## config.mk

```make
export PLATFORM = ihp-sg13g2
export DESIGN_NAME = dm_arbiter
export DESIGN_NICKNAME = d
export VERILOG_FILES = /design/src/rtl/dm_arbiter.sv
export SDC_FILE = /design/constraint.sdc
export NUM_CORES = 1
export LEC_CHECK = 0
export CAP_MARGIN = 0
export CORE_MARGIN = 35
export CORE_UTILIZATION = 55
export DETAILED_ROUTE_END_ITERATION = 10
export DONT_BUFFER_PORTS = 1
export PLACE_DENSITY = 0.84
export SLEW_MARGIN = 10
export SYNTH_ARGS = -nofsm -noshare
export SYNTH_HDL_FRONTEND = slang
export SYNTH_SLANG_ARGS = --single-unit
```

## constraint.sdc

```tcl
create_clock -name clk -period 2.21 [get_ports clk]
set_input_delay 0.3315 -clock clk [delete_from_list [all_inputs] [get_ports clk]]
set_output_delay 0.3315 -clock clk [all_outputs]
set_load 0.02 [all_outputs]
```

## src/rtl/dm_arbiter.sv

```systemverilog
// Round-robin arbiter sharing the single-port data memory between m0 (CPU) and m1 (DMA/debug).
// Optional write/reject trace printing is enabled by defining DM_ARB_TRACE_EN.
`timescale 1ns/1ps
module dm_arbiter #(
    parameter int DEPTH = 3072
) (
    input  logic        clk,
    input  logic        reset,
    input  logic        m0_req,
    input  logic        m0_we,
    input  logic [31:0] m0_addr,
    input  logic [31:0] m0_wdata,
    input  logic [31:0] m0_pc,
    input  logic        m1_req,
    input  logic        m1_we,
    input  logic [31:0] m1_addr,
    input  logic [31:0] m1_wdata,
    input  logic [31:0] m1_pc,
    output logic        m0_ack,
    output logic        m0_err,
    output logic [31:0] m0_rdata,
    output logic        m1_ack,
    output logic        m1_err,
    output logic [31:0] m1_rdata,
    output logic        dm_we,
    output logic [31:0] dm_addr,
    output logic [31:0] dm_wdata,
    output logic [31:0] dm_pc,
    input  logic [31:0] dm_rdata
);
    localparam logic [29:0] DepthWords = 30'(DEPTH);

    typedef enum logic {IDLE, BUSY} state_e;

    state_e      state_q, state_d;
    logic        owner_q, owner_d;
    logic        rr_q, rr_d;
    logic        we_q, we_d;
    logic        bad_q, bad_d;
    logic [31:0] addr_q, addr_d;
    logic [31:0] wdata_q, wdata_d;
    logic [31:0] pc_q, pc_d;

    logic busy, ack0, ack1, cand0, cand1, winner;

    assign busy = (state_q == BUSY);
    assign ack0 = busy & ~owner_q;
    assign ack1 = busy & owner_q;
    // The master finishing this cycle still holds req; it must not be re-granted on the same edge.
    assign cand0 = m0_req & ~ack0;
    assign cand1 = m1_req & ~ack1;
    assign winner = (cand0 & cand1) ? rr_q : cand1;

    always_ff @(posedge clk or posedge reset) begin
        if (reset) begin
            state_q <= IDLE;
            owner_q <= 1'b0;
            rr_q    <= 1'b0;
            we_q    <= 1'b0;
            bad_q   <= 1'b0;
            addr_q  <= '0;
            wdata_q <= '0;
            pc_q    <= '0;
        end else begin
            state_q <= state_d;
            owner_q <= owner_d;
            rr_q    <= rr_d;
            we_q    <= we_d;
            bad_q   <= bad_d;
            addr_q  <= addr_d;
            wdata_q <= wdata_d;
            pc_q    <= pc_d;
        end
    end

    always_comb begin
        state_d = IDLE;
        owner_d = owner_q;
        rr_d    = rr_q;
        we_d    = we_q;
        bad_d   = bad_q;
        addr_d  = addr_q;
        wdata_d = wdata_q;
        pc_d    = pc_q;
        if (cand0 | cand1) begin
            state_d = BUSY;
            owner_d = winner;
            rr_d    = ~winner;
            we_d    = winner ? m1_we    : m0_we;
            addr_d  = winner ? m1_addr  : m0_addr;
            wdata_d = winner ? m1_wdata : m0_wdata;
            pc_d    = winner ? m1_pc    : m0_pc;
            bad_d   = (addr_d[1:0] != 2'b00) || (addr_d[31:2] >= DepthWords);
        end
    end

    // Rejected accesses are acknowledged with err but never drive the memory.
    assign dm_we    = busy & we_q & ~bad_q;
    assign dm_addr  = addr_q;
    assign dm_wdata = wdata_q;
    assign dm_pc    = pc_q;

    assign m0_ack   = ack0;
    assign m0_err   = ack0 & bad_q;
    assign m0_rdata = (ack0 & ~bad_q) ? dm_rdata : 32'h0;
    assign m1_ack   = ack1;
    assign m1_err   = ack1 & bad_q;
    assign m1_rdata = (ack1 & ~bad_q) ? dm_rdata : 32'h0;

`ifdef DM_ARB_TRACE_EN
    always @(posedge clk) begin
        if (dm_we)
            $display("%d@%h: *%h <= %h", $time, dm_pc, dm_addr, dm_wdata);
        else if (busy && bad_q)
            $display("%d@%h: DM reject %h", $time, dm_pc, dm_addr);
    end
`endif

endmodule

```

## ihp-sg13g2_excerpts/config.mk

```make
# From ihp-sg13g2/config.mk (excerpt)
# The design's config.mk overrides what is set with ?=.
export DONT_USE_CELLS += \
sg13g2_lgcp_1 \
sg13g2_sighold \
sg13g2_slgcp_1 \
sg13g2_dfrbp_2
export MIN_ROUTING_LAYER    ?= Metal2
export MAX_ROUTING_LAYER    ?= Metal5
```

## ihp-sg13g2_excerpts/tech.lef

```lef
# From ihp-sg13g2/lef/sg13g2_tech.lef (excerpt)
LAYER Metal2
  TYPE ROUTING ;
  DIRECTION VERTICAL ;
  PITCH 0.48 ;
  WIDTH 0.20 ;
END Metal2
LAYER Metal3
  TYPE ROUTING ;
  DIRECTION HORIZONTAL ;
  PITCH 0.42 ;
  WIDTH 0.20 ;
END Metal3
LAYER Metal4
  TYPE ROUTING ;
  DIRECTION VERTICAL ;
  PITCH 0.48 ;
  WIDTH 0.20 ;
END Metal4
LAYER Metal5
  TYPE ROUTING ;
  DIRECTION HORIZONTAL ;
  PITCH 0.42 ;
  WIDTH 0.20 ;
END Metal5
# From ihp-sg13g2/lef/sg13g2_stdcell.lef (excerpt)
SITE CoreSite
  CLASS CORE ;
  SIZE 0.48 BY 3.78 ;
END CoreSite
```

## ihp-sg13g2_excerpts/setRC.tcl

```tcl
# From ihp-sg13g2/setRC.tcl (excerpt)
# Resistance in kohm and capacitance in pF, per um of wire. Final timing uses extracted values instead.
set_layer_rc -layer Metal2 -resistance 2.53519E-03 -capacitance 1.69121E-04
set_layer_rc -layer Metal3 -resistance 1.54329E-03 -capacitance 1.82832E-04
set_layer_rc -layer Metal4 -resistance 6.31424E-04 -capacitance 1.66454E-04
set_layer_rc -layer Metal5 -resistance 6.84051E-04 -capacitance 8.57431E-05
set_wire_rc -signal -resistance 2.07259E-03 -capacitance 1.73072E-04
set_wire_rc -clock -resistance 2.48603E-03 -capacitance 1.44812E-04
```

## ihp-sg13g2_excerpts/cells.lib

```liberty
/* An excerpt, not the whole library; the values are those that the flow read. It holds, for a
   selection of cell families, the type with the most total area after synthesis of run 1. Some
   cells of the worst setup path after synthesis of run 1 are included. Delay tables are given for
   some arcs of that path, cut to the rows and columns near its slews and loads. The other tables
   are samples, cut to their first index points. Everything else is left out. */
/* ihp-sg13g2/lib/sg13g2_stdcell_typ_1p20V_25C.lib */
library (sg13g2_stdcell_typ_1p20V_25C) {
  delay_model : table_lookup;
  capacitive_load_unit (1,pf);
  leakage_power_unit : "1pW";
  time_unit : "1ns";
  voltage_unit : "1V";
  input_threshold_pct_fall : 50;
  input_threshold_pct_rise : 50;
  nom_temperature : 25;
  nom_voltage : 1.2;
  output_threshold_pct_fall : 50;
  output_threshold_pct_rise : 50;
  slew_lower_threshold_pct_fall : 20;
  slew_lower_threshold_pct_rise : 20;
  slew_upper_threshold_pct_fall : 80;
  slew_upper_threshold_pct_rise : 80;
  operating_conditions (sg13g2_stdcell_typ_1p20V_25C) {
    process : 1;
    temperature : 25;
    voltage : 1.2;
  }
  power_lut_template (POWER_7x7ds1) {
    variable_1 : input_transition_time;
    variable_2 : total_output_net_capacitance;
  }
  lu_table_template (TIMING_DELAY_7x7ds1) {
    variable_1 : input_net_transition;
    variable_2 : total_output_net_capacitance;
  }
  power_lut_template (passive_POWER_7x1ds1) {
    variable_1 : input_transition_time;
  }
  cell (sg13g2_a22oi_1) {
    area : 10.8486;
    cell_leakage_power : 138.865;
    pin (Y) {
      direction : "output";
      function : "!((A1*A2)+(B1*B2))";
      internal_power () {
        related_pin : "B2";
        rise_power (POWER_7x7ds1) {
          index_1 ("0.0186, 0.0966, 0.174");
          index_2 ("0.001, 0.0234");
          values ( \
            "0.00281697, 0.00308297", \
            "0.0025287, 0.00283682", \
            "0.00258575, 0.00281569" \
          );
        }
      }
    }
    pin (A1) {
      direction : "input";
      capacitance : 0.00310361;
    }
    pin (A2) {
      direction : "input";
      capacitance : 0.00309569;
    }
    pin (B1) {
      direction : "input";
      capacitance : 0.00303787;
    }
    pin (B2) {
      direction : "input";
      capacitance : 0.00301539;
    }
  }
  cell (sg13g2_and2_1) {
    area : 9.072;
    cell_leakage_power : 137.61;
    pin (X) {
      direction : "output";
      function : "(A*B)";
      timing () {
        related_pin : "B";
        timing_sense : positive_unate;
        timing_type : combinational;
        cell_rise (TIMING_DELAY_7x7ds1) {
          index_1 ("0.0186, 0.0966, 0.174, 0.3294");
          index_2 ("0.001, 0.0234, 0.039");
          values ( \
            "0.0708644, 0.139707, 0.183297", \
            "0.101782, 0.171414, 0.21506", \
            "0.12286, 0.19369, 0.237393", \
            "0.153264, 0.226618, 0.270243" \
          );
        }
      }
    }
    pin (A) {
      direction : "input";
      capacitance : 0.00254256;
    }
    pin (B) {
      direction : "input";
      capacitance : 0.00253612;
    }
  }
  cell (sg13g2_buf_2) {
    area : 9.072;
    pin (X) {
      direction : "output";
      function : "A";
      timing () {
        related_pin : "A";
        timing_sense : positive_unate;
        timing_type : combinational;
        cell_rise (TIMING_DELAY_7x7ds1) {
          index_1 ("0.0186, 0.0966");
          index_2 ("0.001, 0.0468");
          values ( \
            "0.0560683, 0.126202", \
            "0.0935084, 0.164723" \
          );
        }
      }
    }
    pin (A) {
      direction : "input";
      capacitance : 0.00261926;
    }
  }
  cell (sg13g2_buf_8) {
    area : 23.5872;
    pin (X) {
      direction : "output";
      function : "A";
      timing () {
        related_pin : "A";
        timing_sense : positive_unate;
        timing_type : combinational;
        cell_rise (TIMING_DELAY_7x7ds1) {
          index_1 ("0.0186, 0.0966");
          index_2 ("0.001, 0.1872, 0.312");
          values ( \
            "0.0558704, 0.128711, 0.172578", \
            "0.0936785, 0.167695, 0.211413" \
          );
        }
      }
    }
    pin (A) {
      direction : "input";
      capacitance : 0.00856578;
    }
  }
  cell (sg13g2_dfrbpq_1) {
    area : 48.9888;
    cell_leakage_power : 510.516;
    pin (Q) {
      direction : "output";
      function : "IQ";
      timing () {
        related_pin : "CLK";
        timing_sense : non_unate;
        timing_type : rising_edge;
        cell_rise (TIMING_DELAY_7x7ds1) {
          index_1 ("0.0186, 0.0966");
          index_2 ("0.001, 0.0234");
          values ( \
            "0.156312, 0.221556", \
            "0.193883, 0.259702" \
          );
        }
      }
    }
    pin (CLK) {
      direction : "input";
      capacitance : 0.00276968;
      internal_power () {
        rise_power (passive_POWER_7x1ds1) {
          index_1 ("0.0186, 0.0966");
          values ( \
            "0.0110468, 0.0106605" \
          );
        }
      }
    }
    pin (D) {
      direction : "input";
      capacitance : 0.00141962;
    }
    pin (RESET_B) {
      direction : "input";
      capacitance : 0.00508666;
    }
    ff (IQ,IQN) {
      clear : "RESET_B'";
      clocked_on : "CLK";
      next_state : "D";
    }
  }
  cell (sg13g2_mux2_1) {
    area : 18.144;
    cell_leakage_power : 246.339;
    pin (X) {
      direction : "output";
      function : "(!S*A0)+(S*A1)";
    }
    pin (A0) {
      direction : "input";
      capacitance : 0.00278055;
    }
    pin (A1) {
      direction : "input";
      capacitance : 0.00288461;
    }
    pin (S) {
      direction : "input";
      capacitance : 0.00505031;
    }
  }
  cell (sg13g2_nor2b_1) {
    area : 9.072;
    pin (Y) {
      direction : "output";
      function : "!(A+!B_N)";
      timing () {
        related_pin : "B_N";
        timing_sense : positive_unate;
        timing_type : combinational;
        cell_rise (TIMING_DELAY_7x7ds1) {
          index_1 ("0.0186, 0.0966");
          index_2 ("0.0234, 0.039");
          values ( \
            "0.203199, 0.292994", \
            "0.236985, 0.327056" \
          );
        }
      }
    }
    pin (A) {
      direction : "input";
      capacitance : 0.00292348;
    }
    pin (B_N) {
      direction : "input";
      capacitance : 0.00226593;
    }
  }
  cell (sg13g2_o21ai_1) {
    area : 9.072;
    cell_leakage_power : 126.64;
    pin (Y) {
      direction : "output";
      function : "!((A1+A2)*B1)";
    }
    pin (A1) {
      direction : "input";
      capacitance : 0.00337155;
    }
    pin (A2) {
      direction : "input";
      capacitance : 0.0033406;
    }
    pin (B1) {
      direction : "input";
      capacitance : 0.00320963;
    }
  }
}
```

Cells and area after synthesis of run 1, for the excerpt's cell types
Cells by type: dfrbpq_1 (number 101, area 4947.9 um2); a22oi_1 (number 73, area 791.9 um2); mux2_1 (number 42, area 762.0 um2); o21ai_1 (number 75, area 680.4 um2); and2_1 (number 66, area 598.8 um2); buf_8 (number 10, area 235.9 um2); buf_2 (number 14, area 127.0 um2); nor2b_1 (number 1, area 9.1 um2); other types (20) (number 132, area 1172.1 um2); total (number 514, area 9325.1 um2).

Slew, load and delay along the worst setup path after synthesis of run 1
No wires, ideal clock.

Kind: register to output. Clock arrival at the launching flip-flop: 0.0000 ns.

Arc by arc: dfrbpq_1 (arc CLK to Q, edges rise to rise, slew at the input 0.0000 ns, fanout 1, load capacitance 0.0087 pF, arc delay 0.1698 ns, arrival at the output 0.1698 ns); buf_8 (arc A to X, edges rise to rise, slew at the input 0.0467 ns, fanout 7, load capacitance 0.0226 pF, arc delay 0.0780 ns, arrival at the output 0.2478 ns); nor2b_1 (arc B_N to Y, edges rise to rise, slew at the input 0.0261 ns, fanout 4, load capacitance 0.0279 pF, arc delay 0.2322 ns, arrival at the output 0.4800 ns); and2_1 (arc B to X, edges rise to rise, slew at the input 0.2446 ns, fanout 1, load capacitance 0.0027 pF, arc delay 0.1420 ns, arrival at the output 0.6220 ns); buf_2 (arc A to X, edges rise to rise, slew at the input 0.0311 ns, fanout 5, load capacitance 0.0132 pF, arc delay 0.0808 ns, arrival at the output 0.7028 ns); buf_2 (arc A to X, edges rise to rise, slew at the input 0.0390 ns, fanout 10, load capacitance 0.0259 pF, arc delay 0.1042 ns, arrival at the output 0.8069 ns); and2_1 (arc B to X, edges rise to rise, slew at the input 0.0639 ns, fanout 1, load capacitance 0.0200 pF, arc delay 0.1476 ns, arrival at the output 0.9545 ns).

Data arrival time: 0.9545 ns. Data required time: 1.8785 ns. Setup slack: 0.9240 ns.

==> summary.md, run 1 <==
| Metric | Value |
|---|---|
| Run status | finished, violations left |
| Failing checks | fanout limit |
| Yosys reg bits | between 100 and 150 |
| Die Height | about 200 µm |
| Largest net degree at the start of global routing | 17 |
| CP arrival | roughly 1600 ps |
| Via density | between 7 and 8 |
| Vias in the first global route | 4,079 |
| Skew final | 3.560 ps |
| Core area | roughly 16,000 µm² |
| DRC errors left | 0 |
| First-pass GRT wire length | around 41,000 µm |
| Placed cells | 541 |
| Max-fanout violation count | 1 |
| Initial core utilization | 0.5749 |
| Peak VDD IR | 0.006189 V |
| Drt pass-1 iters | 4 |
| Pwr Density | about 720 nW/µm² |
| Nets | 790 |
| Slew Viols, Final | 0 |
| Final WS setup | 260.5 ps |
| Number of I/O port buffers | 0 |
| Vias post-DR | 4,275 |
| Pleak | 473.8 nW |
| Crit path required time | 1880 ps |
| Mapped Cells | 514 |
| Worst Tran Pin Value | 324.7 ps |
| Tmin final | 1949 ps |
| Chip width | 200.2 µm |
| Area grow syn2layout | 3.404% |
| Tot GR Track Use | 0.09886 |
| Yosys warnings | 1 |
| Post-CTS resize count | 0 |
| Share of the synthesized area in the top cell type | 0.5306 |
| N_taps | 0 |
| Top cells by area, synth | dfrbpq_1, a22oi_1, mux2_1 |
| Initial antenna violation count | 0 |
| Layout Cells excl Fill | 569 |
| Worst skew pair latency | 330 ps |
| Slew HR | 0.8705 |
| Htree depth | 4 |
| Setup TNS | 0 ps |
| I/O pin total | 395 |
| Crit path max fanout | 8 |
| CTS tree | done |
| Final setup vio count | 0 |
| DRT iter0 DRCs | 345 |
| N_diodes | 0 |
| Commonest non-fill, non-tap cell in the layout | dfrbpq_1 |
| Post-Syn Area | 9328 µm² |
| Share of cells above drive strength 1 | 0.05624 |
| TritonCTS Buffers | 17 |
| WL per Instance | 55.08 µm |
| Yosys cell types | 28 |
| Routability cong. | 0.7125 |
| Total of max-cap violations | 0 |
| Syn Area/Cell | roughly 18 µm² |
| Reg clk slew, reported paths | 40 ps |
| Full die area | 40,090 µm² |
| CP Launch Type | flop |
| Detailed Route WL | 31,340 µm |
| Max Clk Rate | 513.0 MHz |
| Final ANT Viol Nets | 0 |
| Critical setup path kind | flop to output pin |
| Post-DP HPWL | 28,020 µm |
| Postcts setup bufs | 0 |
| Register area share after synthesis | 0.5306 |
| Setup crit end kind | output pin |
| Hold Fails Final Rpt | 0 |
| Most frequent cells in the layout | dfrbpq_1, inv_1, o21ai_1 |
| Site Rows | 33 |
| CTS root buffer | buf_4 |
| Period utilization | 0.8821 |
| Net Count, Synth | ~740 |
| Clock sinks | 101 |
| Min-Delay Path Class | primary input to flop |
| GRT overflow | 0 |
| Longest Clk Path Bufs | 2 |
| Unrepaired setup endpoints after global routing | false |
| Cts hold-fix bufs | 0 |
| Biggest area consumer among synthesized cells | dfrbpq_1 |
| Post-place setup slack | around 550 ps |
## metrics by stage
step	util	cell area [µm²]	hold slack [ps]	power [mW]
4_1_cts	0.5944	9645	73.22	7.023
5_1_grt	0.5944	9645	58.03	7.281
3_3_place_gp	0.5666	9194	322.4	5.942
2_1_floorplan	-	9330	301.5	5.600
3_5_place_dp	0.5666	9194	335.1	6.017
6_report	0.5944	9645	87.57	6.986
## synthesized netlist by cell type
| library cell | count |
|---|---|
| nand2b_1 | 1 |
| dfrbpq_1 | 101 |
| buf_1 | 4 |
| nor4_1 | 7 |
| buf_16 | 3 |
| o21ai_1 | 75 |
| buf_2 | 14 |
| a221oi_1 | 1 |
| nand3_1 | 1 |
| and4_1 | 1 |
| mux2_2 | 7 |
| a22oi_1 | 73 |
| nand2_1 | 5 |
| nand4_1 | 2 |
| or4_1 | 2 |
| nor2b_2 | 1 |
| and2_1 | 66 |
| a21oi_1 | 2 |
| and3_1 | 1 |
| a21o_1 | 2 |
| buf_8 | 10 |
| or2_2 | 1 |
| inv_1 | 79 |
| nor2_1 | 3 |
| nor2b_1 | 1 |
| nor3_1 | 1 |
| mux2_1 | 42 |
| buf_4 | 8 |
## sequential cells by signal, indices dropped and copies added, names as in the netlist
| register | cells |
|---|---|
| bad_q | 1 |
| dm_wdata | 32 |
| busy | 1 |
| dm_addr | 32 |
| we_q | 1 |
| owner_q | 1 |
| rr_q | 1 |
| dm_pc | 32 |
## per-layer routing
metal | wire length (µm) | up-vias | share of wire | track usage
Metal5 | 55 | - | 0.0018 | 0.0005276
Metal4 | 1262 | 3 | 0.040 | 0.002647
Metal3 | 14950 | 202 | 0.48 | 0.1635
Metal2 | 15070 | 2118 | 0.48 | 0.2363
Metal1 | - | 1952 | - | -
## layout make-up
type                            count  area, µm²
Clock buffer                       17      391.9
Inverter                           79      431.8
Clock inverter                     11      59.88
Sequential cell                   101       4948
Timing Repair Buffer               66      508.0
Multi-Input combinational cell    295       3306
Fill cell                         806       6581
## critical path: stages (launching register included)
cell and delay, ps:
dfrbpq_1 250, nor2b_1 320, and2_1 190, buf_1 170, buf_1 170, and2_1 200
## power breakdown
group          internal [mW]  switching, mW
registers               3.69           1.07
clock network          0.560          0.447
logic                  0.556          0.656
## path summary, 6_finish.rpt
path	from	endpoint	slack (ps)	depth (start not counted)
setup / recovery	busy	m0_rdata[8]	260	5
hold / removal	m1_req	rr_q	90	1
setup reg to reg	busy	dm_wdata[20]	650	8
hold reg to reg	rr_q	rr_q	350	2
max in group asynchronous	reset	dm_pc[11]	1370	4
min in group asynchronous	reset	dm_addr[6]	320	2
## cells by family after synthesis
family | synth area share
flops | 0.5306
compound gates | 0.1641
buf+inv | 0.1152
simple gates | 0.09339
mux | 0.09670
Note: power is estimated with default switching activity, not from simulation.
==> inputs of run 2 (changes only) <==
==> constraint.sdc (replaced) <==
create_clock -name clk -period 2.21 [get_ports clk]
set_input_delay 0.3315 -clock clk [delete_from_list [all_inputs] [get_ports clk]]
set_output_delay 0.3315 -clock clk [all_outputs]
set_load 0.01 [all_outputs]
==> run 2 against run 1 <==
Net effect: the flow still finishes with violations (fanout limit); hold slack hardly changed; critical path depth is 1 higher; die area stayed put; register-to-register slack worse by 60 ps; worst setup slack better by 77 ps; cell count is 0.35% higher; largest cell class unchanged; highest routed layer unchanged.
==> summary.md, run 2 (synthesis gave the netlist of run 1 again) <==
| Metric | Value |
|---|---|
| Run status | finished, violations left |
| Failing checks | fanout limit |
| Final setup vio count | 0 (unchanged) |
| Placed inst area | 9184 µm² (about the same) |
| Final ANT Viol Nets | 0 (unchanged) |
| I/O pin total | 395 (unchanged) |
| Pwr Density | 690.0 nW/µm² (-4.7%) |
| Area grow syn2layout | 3.307% (about the same) |
| Layout Cells excl Fill | 571 (+0.35%) |
| Number of I/O port buffers | 0 (unchanged) |
| Final WS setup | 337.4 ps (+76.85 ps) |
| Final hold slack | 87.32 ps (-0.2493 ps) |
| Worst Tran Pin Value | 259.8 ps (-64.85 ps) |
| Routability cong. | 0.7149 (+0.34%) |
| Unrepaired setup endpoints after global routing | false |
| N_diodes | 0 (unchanged) |
| Commonest non-fill, non-tap cell in the layout | dfrbpq_1 |
| Chip width | 200.2 µm (unchanged) |
| Clock sinks | 101 (unchanged) |
| Min-Delay Path Class | primary input to flop |
| Reg clk slew, reported paths | 40 ps (about the same) |
| GRT overflow | 0 (unchanged) |
| Vias post-DR | 4,215 (-1.4%) |
| Slowest library cell on the worst path | dfrbpq_1 |
| CTS root buffer | buf_4 |
| Tmin final | 1873 ps (-76.85 ps) |
| Crit path max fanout | 8 (unchanged) |
| Slew Viols, Final | 0 (unchanged) |
| Cts hold-fix bufs | 0 (unchanged) |
| Skew final | 3.971 ps (+0.4110 ps) |
| Cell class contributing the biggest share of worst-path delay | simple AND/OR/NAND/NOR gates |
| Post-CTS resize count | 0 (unchanged) |
| Postcts setup bufs | 0 (unchanged) |
| Pleak | 477.1 nW (+0.71%) |
| Htree depth | 4 (unchanged) |
| Grt Metal4 use | 0.003308 (+0.0006617) |
| Critical setup path kind | flop to output pin |
| Nets | 792 (+0.25%) |
| Longest Clk Path Bufs | 2 (unchanged) |
| CP Launch Type | flop |
| Initial antenna violation count | 0 (unchanged) |
| Crit path top cell by count | buf_1 |
| N_taps | 0 (unchanged) |
| Setup crit end kind | output pin |
| Max-fanout violation count | 1 (unchanged) |
| TritonCTS Buffers | 17 (unchanged) |
| Slowest Stage Delay on Critical Path | 240 ps (-80 ps) |
| CP arrival | 1540 ps (-80 ps) |
| Placed cells | 543 (+0.37%) |
| Utilization after layout | 0.5939 (about the same) |
| Drt pass-1 iters | 5 (+1) |
| WL per Instance | 54.87 µm (-0.39%) |
| Initial core utilization | 0.5749 (unchanged) |
| Max Clk Rate | 534.0 MHz (+4.1%) |
| Share of cells above drive strength 1 | 0.05254 (-0.003700) |
| Setup TNS | 0 ps (unchanged) |
| Most frequent cells in the layout | dfrbpq_1, inv_1, o21ai_1 |
| Post-DP HPWL | 28,200 µm (+0.64%) |
| Post-place setup slack | 497.2 ps (-53.39 ps) |
| DRT iter0 DRCs | 352 (+2.0%) |
| Largest net degree at the start of global routing | 17 (unchanged) |
| Hold Fails Final Rpt | 0 (unchanged) |
| Site Rows | 33 (unchanged) |
| Final Cell Area | 9636 µm² (about the same) |
| Via density | 7.382 (-1.7%) |
| Peak VDD IR | 0.005787 V (-6.5%) |
| Detailed Route WL | 31,330 µm (about the same) |
| GRT busiest layer | Metal2 |
| Vias in the first global route | 4,024 (-1.3%) |
| Crit path required time | 1880 ps (about the same) |
| Metal2 usage | 0.2333 (-0.002978) |
| Metal3 Resource Use GR | 0.1647 (+0.001130) |
| First-pass GRT wire length | 40,530 µm (-0.57%) |
| Worst skew pair latency | 330 ps (about the same) |
| Tot GR Track Use | 0.09852 (-0.0003413) |
| Die Height | 200.2 µm (unchanged) |
| CTS tree | done |
| Total of max-cap violations | 0 (unchanged) |
| Core area | 16,230 µm² (unchanged) |
| Slew HR | 0.8964 (+0.02586) |
| Full die area | 40,090 µm² (unchanged) |
| Period utilization | 0.8473 (-0.03478) |
| Crit path cell chain | nand2_1 -> nor2_1 -> buf_1 -> buf_1 -> buf_1 -> and2_1 |
| Total power | 6.649 mW (-4.8%) |
| DRC errors left | 0 (unchanged) |
| CP Buf/Inv Count | 3 (+1) |
-- run 2: changes by cell type in the layout (fill, tap and decap cells not counted) --
cell   before  now
buf_1      61   65
buf_4       2    1
buf_8      17   16
-- run 2: worst paths after layout --
check	end	cells past startpoint	slack, ps	start
setup / recovery	m1_rdata[15]	6	340	busy
hold / removal	rr_q	1	90	m1_req
setup reg to reg	dm_wdata[20]	8	590	busy
hold reg to reg	rr_q	2	350	rr_q
max in group asynchronous	dm_pc[11]	4	1310	reset
min in group asynchronous	dm_addr[28]	1	200	reset
-- run 2: metal layers --
metal	part of all wire	vias up	wire (µm)
Metal5	0.000096	-	3
Metal3	0.48	193	14960
Metal1	-	1945	-
Metal4	0.035	2	1093
Metal2	0.49	2075	15270
-- run 2: where the power goes --
group	switching (mW)	internal (mW)	total, mW
combinational	0.646	0.545	1.19
clock	0.435	0.560	0.996
sequential	0.771	3.69	4.46
-- run 2: layout make-up --
cell class | instances | area (µm²)
Clock buffer | 17 | 391.9
Timing Repair Buffer | 68 | 499.0
Multi-Input combinational cell | 295 | 3306
Inverter | 79 | 431.8
Fill cell | 784 | 6590
Sequential cell | 101 | 4948
Clock inverter | 11 | 59.88
